## src/rtl/riscv_defines.sv

```systemverilog
// Shared decode types, dispatch class indices and exec-unit to class mapping.
package riscv_defines;

  typedef enum logic [3:0] {
    ALU_UNIT    = 4'd0,
    BRANCH_UNIT = 4'd1,
    LOAD_UNIT   = 4'd2,
    STORE_UNIT  = 4'd3,
    FP_ALU_UNIT = 4'd4,
    FP_MUL_UNIT = 4'd5,
    FP_DIV_UNIT = 4'd6
  } exec_unit_t;

  typedef struct packed {
    logic       valid;
    exec_unit_t exec_unit;
    logic [4:0] rd;
    logic [31:0] pc;
  } decoded_inst_t;

  localparam int NUM_DISP_CLASSES = 6;
  localparam logic [2:0] CLS_ALU    = 3'd0;
  localparam logic [2:0] CLS_BRANCH = 3'd1;
  localparam logic [2:0] CLS_LSU    = 3'd2;
  localparam logic [2:0] CLS_FP_ALU = 3'd3;
  localparam logic [2:0] CLS_FP_MUL = 3'd4;
  localparam logic [2:0] CLS_FP_DIV = 3'd5;

  typedef struct packed {
    logic       hit;
    logic [2:0] idx;
  } disp_class_t;

  function automatic disp_class_t map_exec_unit(exec_unit_t u);
    disp_class_t c;
    c = '{hit: 1'b1, idx: CLS_ALU};
    unique case (u)
      ALU_UNIT:    c.idx = CLS_ALU;
      BRANCH_UNIT: c.idx = CLS_BRANCH;
      LOAD_UNIT,
      STORE_UNIT:  c.idx = CLS_LSU;
      FP_ALU_UNIT: c.idx = CLS_FP_ALU;
      FP_MUL_UNIT: c.idx = CLS_FP_MUL;
      FP_DIV_UNIT: c.idx = CLS_FP_DIV;
      default:     c.hit = 1'b0;
    endcase
    return c;
  endfunction

endpackage

```

## src/rtl/dispatch_credit_ctr.sv

```systemverilog
// Saturating credit counter for one execution-unit class.
module dispatch_credit_ctr #(
  parameter int CREDITS = 4
) (
  input  logic clk,
  input  logic rst,
  input  logic take,
  input  logic ret,
  output logic nonzero
);

  localparam int KW = $clog2(CREDITS + 1);

  logic [KW-1:0] credit;

  // take and ret together cancel out
  always_ff @(posedge clk) begin
    if (rst) begin
      credit <= KW'(CREDITS);
    end else begin
      unique case ({take, ret})
        2'b10: if (credit != '0) credit <= credit - 1'b1;
        2'b01: if (credit != KW'(CREDITS)) credit <= credit + 1'b1;
        default: ;
      endcase
    end
  end

  assign nonzero = (credit != '0);

endmodule

```

## src/rtl/dispatch_scheduler.sv

```systemverilog
// In-order credit-based dispatch buffer; DISPATCH_PERF_CNT_EN adds stall_cnt.
module dispatch_scheduler
  import riscv_defines::*;
#(
  parameter int DEPTH   = 4,
  parameter int CREDITS = 4
) (
  input  logic                        clk,
  input  logic                        rst,
  input  logic                        in_valid,
  output logic                        in_ready,
  input  decoded_inst_t               in_inst,
  input  logic                        flush,
  input  logic [NUM_DISP_CLASSES-1:0] credit_ret,
  output logic [NUM_DISP_CLASSES-1:0] disp_valid,
  output decoded_inst_t               disp_inst,
  output logic                        drop_illegal
`ifdef DISPATCH_PERF_CNT_EN
  ,
  output logic [31:0]                 stall_cnt
`endif
);

  localparam int AW = $clog2(DEPTH);
  localparam int CW = AW + 1;

  decoded_inst_t mem [DEPTH];

  logic [AW-1:0] rd_ptr;
  logic [AW-1:0] wr_ptr;
  logic [CW-1:0] count;

  logic [NUM_DISP_CLASSES-1:0] credit_nz;

  disp_class_t head_cls;
  logic        has_head;
  logic        disp_fire;
  logic        enq;
  logic        deq;

  assign in_ready  = !rst && (count != CW'(DEPTH));
  assign enq       = in_valid && in_ready && in_inst.valid && !flush;
  assign disp_inst = mem[rd_ptr];
  assign has_head  = !rst && !flush && (count != '0);

  always_comb begin
    head_cls     = map_exec_unit(disp_inst.exec_unit);
    disp_fire    = has_head && head_cls.hit && credit_nz[head_cls.idx];
    drop_illegal = has_head && !head_cls.hit;
    deq          = disp_fire || drop_illegal;
    disp_valid   = '0;
    if (disp_fire)
      disp_valid = NUM_DISP_CLASSES'(1) << head_cls.idx;
  end

  always_ff @(posedge clk) begin
    if (enq) mem[wr_ptr] <= in_inst;
  end

  always_ff @(posedge clk) begin
    if (rst || flush) begin
      rd_ptr <= '0;
      wr_ptr <= '0;
      count  <= '0;
    end else begin
      if (enq) wr_ptr <= wr_ptr + 1'b1;
      if (deq) rd_ptr <= rd_ptr + 1'b1;
      unique case ({enq, deq})
        2'b10:   count <= count + 1'b1;
        2'b01:   count <= count - 1'b1;
        default: ;
      endcase
    end
  end

  for (genvar i = 0; i < NUM_DISP_CLASSES; i++) begin : g_cred
    dispatch_credit_ctr #(
      .CREDITS (CREDITS)
    ) u_ctr (
      .clk     (clk),
      .rst     (rst),
      .take    (disp_valid[i]),
      .ret     (credit_ret[i]),
      .nonzero (credit_nz[i])
    );
  end

`ifdef DISPATCH_PERF_CNT_EN
  logic stall;
  assign stall = has_head && head_cls.hit && !credit_nz[head_cls.idx];

  always_ff @(posedge clk) begin
    if (rst)
      stall_cnt <= '0;
    else if (stall && stall_cnt != 32'hFFFF_FFFF)
      stall_cnt <= stall_cnt + 1'b1;
  end
`endif

endmodule

```

## config.mk

```make
export PLATFORM = ihp-sg13g2
export DESIGN_NAME = dispatch_scheduler
export DESIGN_NICKNAME = d
export VERILOG_FILES = /design/src/rtl/riscv_defines.sv /design/src/rtl/dispatch_credit_ctr.sv /design/src/rtl/dispatch_scheduler.sv
export SDC_FILE = /design/constraint.sdc
export NUM_CORES = 1
export LEC_CHECK = 0
export ABC_CLOCK_PERIOD_IN_PS = 1700
export BUFFER_PORTS_ARGS = -buffer_cell sg13g2_buf_4
export CORE_AREA = 18 18 190 193
export CTS_BUF_LIST = sg13g2_buf_8 sg13g2_buf_16
export DETAILED_ROUTE_END_ITERATION = 8
export DIE_AREA = 0 0 208 211
export GPL_ROUTABILITY_DRIVEN = 0
export PLACE_DENSITY = 0.79
export SYNTH_ARGS = -nofsm -noshare
export SYNTH_HDL_FRONTEND = slang
export SYNTH_SLANG_ARGS = --single-unit
export TNS_END_PERCENT = 30
```

## constraint.sdc

```tcl
create_clock -name clk -period 1.7 [get_ports clk]
set_input_delay 0.085 -clock clk [delete_from_list [all_inputs] [get_ports clk]]
set_output_delay 0.085 -clock clk [all_outputs]
set_load 0.01 [all_outputs]
```

==> results of run 1 <==
## cell type report
class / count / area, sq um / share of cell area [%]
tie: 195 / 1415 / 6.345
sequential: 195 / 9555 / 42.83
inverter: 21 / 117.9 / 0.5287
clock buffer: 49 / 1504 / 6.743
multi-input combinational: 392 / 6630 / 29.72
clock inverter: 3 / 16.33 / 0.07321
timing repair buffer: 232 / 3068 / 13.75
## final timing paths
| kind | from | end | slack [ns] | depth (start not counted) |
|---|---|---|---|---|
| max | register | count[2] | -0.07 | 11 |
| min | rst | g_cred[1].u_ctr.credit[1] | 0.03 | 3 |
| max reg2reg | register | count[2] | -0.07 | 11 |
| min reg2reg | mem[3][41] | mem[3][41] | 0.28 | 1 |
## flip-flops by register name, indices dropped and copies added, names as in the netlist, named ones only
register	flops
rd_ptr	2
count	3
g_cred.u_ctr.credit	18
mem	168
wr_ptr	2
## kinds of logic (layout without fill, tap and decap cells)
kind of cell    Yosys count  after routing
other cells               1            195
buf+inv                  75            305
compound gates           39             39
xor+xnor                 11             11
flops                   195            195
simple gates            124            124
mux                     218            218
## stage by stage
step           utilization, %  power [mW]  hold slack, ns
6_report                74.86       11.96         0.02594
3_3_place_gp            65.81       7.674          0.2733
4_1_cts                 73.71       11.94        0.005112
3_5_place_dp            65.81       7.689          0.2751
2_1_floorplan               -       7.220          0.1908
5_1_grt                 74.86       12.30         0.01246
## placed cells by master (no fill, tap or decap), drive strengths merged, types with 11 or more instances in the layout
cell         netlist  routed
nor2              25      25
inv               21      24
dfrbpq           195     195
a21oi             17      17
nand2             13      13
mux4              43      43
buf               54     236
dlygate4sd3        0      45
mux2             175     175
tiehi              1     195
nor3              14      14
o21ai             13      13
nand3             11      11
nand2b            14      14
xnor2             11      11
## power by group
part,total (mW),switching (mW),internal (mW)
registers,6.61,0.0905,6.52
logic,1.20,0.445,0.751
clock network,4.15,1.36,2.80
total,12.0,1.89,10.1
## critical path, stage by stage (launching register included)
cell      delay (ns)
dfrbpq_2        0.20
buf_16          0.08
mux4_1          0.28
buf_1           0.12
nand3b_1        0.13
o21ai_1         0.09
buf_1           0.12
a221oi_1        0.08
buf_2           0.12
a21oi_2         0.11
mux2_1          0.19
mux2_1          0.13
## repair_timing
action / 4_1_cts / 5_1_grt
resized for setup: 13 / 35
setup buffers: 9 / 19
hold buffers: 45 / 0
pin swaps: 4 / 16
endpoints found under the hold margin: 169 / 0
endpoints found under the setup margin: 22 / 33
## layer usage
layer   global-route usage, %  part of all wire [%]  up-vias
Metal1                      -                     -     3263
Metal2                  20.27                    54     2652
Metal3                  14.01                    45       41
Metal4                0.06942                  0.80        0
Metal5                      0                     0        -
==> results.cfg, run 1 <==
[run_status]
status = complete, but fails checks
failed_checks = fanout limit, setup timing

[cells_and_area]
design.final.nets = 1138
fillCellCount = 1167
finalNonFillerCells = 1087
drive_above_1_share_pct = 19.60
postLayoutCellArea_sq_um = 22310
antennaDiodeCount = 0
area_delta_synth_final_pct = 33.02

[synthesis]
synth-simple-area-share_pct = 7.271
yosysMostFrequentCell = dfrbpq_1
synth_comb_area_leader = multiplexers
synth_xor_area_share_pct = 0.9522
synth_common_cells = dfrbpq_1, mux2_1, mux4_1
syn_avg_cell_area_sq_um = 25.29
ys_types = 33
synthMuxAreaShare_pct = 28.71
yosysTopAreaCell = dfrbpq_1
netlist_top_cells_area = dfrbpq_1, mux2_1, mux4_1
synth_cells = 663
synth-seq-cells = 195
syn_area_sq_um = 16770
synth_top_area_share_pct = 56.97
synthFlopType = dfrbpq_1
synth_compound_area_share_pct = 2.337
ys_seq_area_share_pct = 56.97
yosysWarnings = 1

[job]
drv_cap = 0

[placement]
hpwl_um = 20140
numPortBuffers = 101
place_ws_ns = 0.02338
dpl-instance-area_sq_um = 19610
place_inst = 962

[sta]
final.setup_skew_ns = 0.003953
relSlewSlack_pct = 87.29
setup_viol = 13
fmax_ghz = 0.5653
fin_tns_setup_ns = -0.4286
hold_violations = 0
drv_slew = 0
worst_pin_slew_ns = 0.3187
worst_slack_ns = -0.06894
drv_fanout = 1
rsz0062_at_grt = yes
finalCritPeriodShare_pct = 104.1
fin_crit_ns = 1.769

[detailed_routing]
drt_iter0_drc = 224
drc = 0
num_vias = 5956
metal3_length_um = 12500
wl_per_cell_um = 25.56
routed_wl_um = 27790
route.antenna.remaining_nets = 0
wl_metal2_um = 15070
firstDrtPassIters = 4
wl_metal4_um = 222
avgViaCountPerCell = 5.479

[grt]
grt_max_degree = 17
gr-usage-all-layers_pct = 8.452
grt_overflow_total = 0
grt_pass1_wl_um = 43150
grt_pass1_vias = 6558
antenna_found_initial = 0

[clock_tree]
cts_tree = built
cts_buffer_depth = 3
cts_root_buffer = buf_8
cts_buffers = 49
clk_pin_slew_ns = 0.03
cts_sinks = 195
clock_latency_ns = 0.37
ctsHtreeMaxLevel = 5

[worst_setup_path]
cp_data_required_time_ns = 1.96
setup.worst_path.class = reg2reg
arrival_ns = 2.02
endpoint_kind = register
worst-path-max-fanout = 6
crit_path_start_kind = register

[power_and_ir_drop]
p_per_area_nw_per_um2 = 536.1
leakage_nw = 657.1
irDropWorstVdd_uv = 9531

[die]
die_area_sq_um = 43890
fp.dieW_um = 208
fp.coreArea_sq_um = 29800
io_pins = 102
nWellTaps = 0
start_util_pct = 56.28
die_h_um = 211
rows = 46

[hold_path]
hp-class = in2reg
(Power assumes the default switching activity.)
==> run 2, diff against run 1 <==
ABC_AREA = 1   (was unset)
CORE_AREA = 18 18 192 195   (was 18 18 190 193)
DIE_AREA = 0 0 210 213   (was 0 0 208 211)
PLACE_DENSITY = 0.8   (was 0.79)
==> run 2 against run 1 <==
The flow still finishes with violations (fanout limit, setup timing). Synthesized cell count grew 68%. Die area grew 1.9%. Total power grew 5.6%. Critical endpoint is now disp_valid[3]. Clock power grew 1%. Clock-buffer cell count is the same. Hold slack lost 0.019 ns.
==> results.cfg, run 2 <==
[die]
die_area_sq_um = 44730
nWellTaps = 0
start_util_pct = 57.34
fp.coreArea_sq_um = 30210
fp.dieW_um = 210
die_h_um = 213
io_pins = 102
rows = 46

[grt]
antenna_found_initial = 0
gr-usage-all-layers_pct = 9.899
grt_overflow_total = 0
grt_pass1_vias = 8658
grt_pass1_wl_um = 53400
grt_max_degree = 17

[worst_setup_path]
endpoint_kind = output pin
setup.worst_path.class = reg2out
cp_data_required_time_ns = 1.62
arrival_ns = 1.99
crit_path_start_kind = register
worst-path-max-fanout = 8

[cells_and_area]
reg.largest.list = mem x168, g_cred.u_ctr.credit x18, count x3
final_cell_mix = nand2_1, tiehi, dfrbpq_1
drive_above_1_share_pct = 18.89
largest-register = mem
largest_reg_flops = 168
area_delta_synth_final_pct = 36.23
layout_commonest_cell = nand2_1
design.final.nets = 1660
final_util_pct = 78.12
antennaDiodeCount = 0
finalNonFillerCells = 1609

[synthesis]
ys_types = 28
synth_xor_area_share_pct = 0.8379
synthFlopType = dfrbpq_1
yosysWarnings = 1
syn_area_sq_um = 17330
synth-simple-area-share_pct = 21.15
synthMuxAreaShare_pct = 0
ys_seq_area_share_pct = 55.14
yosysTopAreaCell = dfrbpq_1
synth_comb_area_leader = simple AND/OR/NAND/NOR gates
yosysMostFrequentCell = nand2_1
netlist_top_cells_area = dfrbpq_1, nand2_1, o21ai_1
synth_top_area_share_pct = 55.14
syn_avg_cell_area_sq_um = 15.51
synth-seq-cells = 195
synth_common_cells = nand2_1, dfrbpq_1, o21ai_1
synth_cells = 1117
synth_compound_area_share_pct = 15.99

[power_and_ir_drop]
irDropWorstVdd_uv = 7386
total_power_mw = 12.62
leakage_nw = 591.0
p_per_area_nw_per_um2 = 534.8

[sta]
hold_violations = 0
fin_crit_ns = 2.073
whs_ns = 0.007278
drv_fanout = 1
setup_viol = 32
finalCritPeriodShare_pct = 122.0
fmax_ghz = 0.4823
worst_slack_ns = -0.3733
final.setup_skew_ns = 0.02026
rsz0062_at_grt = yes
drv_slew = 0
relSlewSlack_pct = 91.10
worst_pin_slew_ns = 0.2233

[detailed_routing]
firstDrtPassIters = 5
route.antenna.remaining_nets = 0
drc = 0
routed_wl_um = 33740
wl_per_cell_um = 20.97
avgViaCountPerCell = 5.349
num_vias = 8607
drt_iter0_drc = 344

[clock_tree]
cts_tree = built
clk_pin_slew_ns = 0.03
cts_root_buffer = buf_8
ctsHtreeMaxLevel = 5
clock_latency_ns = 0.38
cts_sinks = 195
cts_buffers = 49
cts_buffer_depth = 3

[hold_path]
hp-class = in2reg

[placement]
numPortBuffers = 101
place_inst = 1485
hpwl_um = 24870
place_ws_ns = -0.1837

[run_status]
status = complete, but fails checks
failed_checks = fanout limit, setup timing

[job]
drv_cap = 0
-- run 2: final cells by class --
cell class,count,area [sq um]
Fill cell,1277,6610
Inverter,75,459.0
Multi-Input combinational cell,767,6672
Timing Repair Buffer,325,3983
Clock buffer,49,1504
Tie cell,195,1415
Sequential cell,195,9555
Clock inverter,3,16.33
-- run 2: through the flow --
| stage | setup TNS [ns] | area [sq um] |
|---|---|---|
| after global placement | -0.8196 | 20770 |
| after floorplan | 0 | 18730 |
| after CTS | -5.182 | 23370 |
| after detailed placement | -3.531 | 20770 |
| final | -7.633 | 23600 |
| after global routing | -12.14 | 23600 |
-- run 2: worst paths after layout --
kind,endpoint,cells past startpoint,start,slack [ns]
hold reg to reg,mem[3][41],1,mem[3][41],0.28
hold / removal,g_cred[3].u_ctr.credit[1],5,credit_ret[3],0.007
setup reg to reg,g_cred[3].u_ctr.credit[0],22,register,-0.33
setup / recovery,disp_valid[3],19,register,-0.37
-- run 2: where the power goes --
part / switching, mW / total, mW / internal [mW]
clock network: 1.39 / 4.19 / 2.80
registers: 0.166 / 6.85 / 6.69
logic: 0.819 / 1.58 / 0.762
-- run 2: worst max-delay path, cell delays in order (launching register included) --
cell and delay, ns:
dfrbpq_2 0.19, buf_8 0.09, inv_8 0.03, buf_8 0.07
nand2_2 0.03, nand3_1 0.09, nand2_2 0.07, buf_2 0.08
nor2_2 0.03, nand2_2 0.06, nand2_2 0.10, nand2_1 0.05
nand3b_1 0.10, nand3_1 0.07, buf_4 0.11, nand4_1 0.15
buf_4 0.13, inv_4 0.03, buf_8 0.06, buf_8 0.06
-- run 2: what timing repair did --
action                                 4_1_cts  5_1_grt
hold buffers                                41        2
setup buffers                               25        7
endpoints found under the hold margin      164        2
gates cloned                                 0        0
resized for setup                           50       39
setup endpoints to repair                   51       57
pin swaps                                   17       17
-- run 2: metal layers --
metal	share of wire, %	global-route usage (%)	up-vias	wire, um
Metal1	-	-	4616	-
Metal2	55	25.61	3821	18610
Metal3	42	15.23	168	14220
Metal4	2.7	0	2	910
Metal5	0.0030	0	-	1
-- run 2: cells by family (layout without fill, tap and decap cells) --
logic type / count (synthesis) / after routing
AO/OA/AOI/OAI: 298 / 298
AND/OR/NAND/NOR: 459 / 459
flip-flops: 195 / 195
other: 1 / 195
buffers and inverters: 154 / 452
XOR/XNOR: 10 / 10
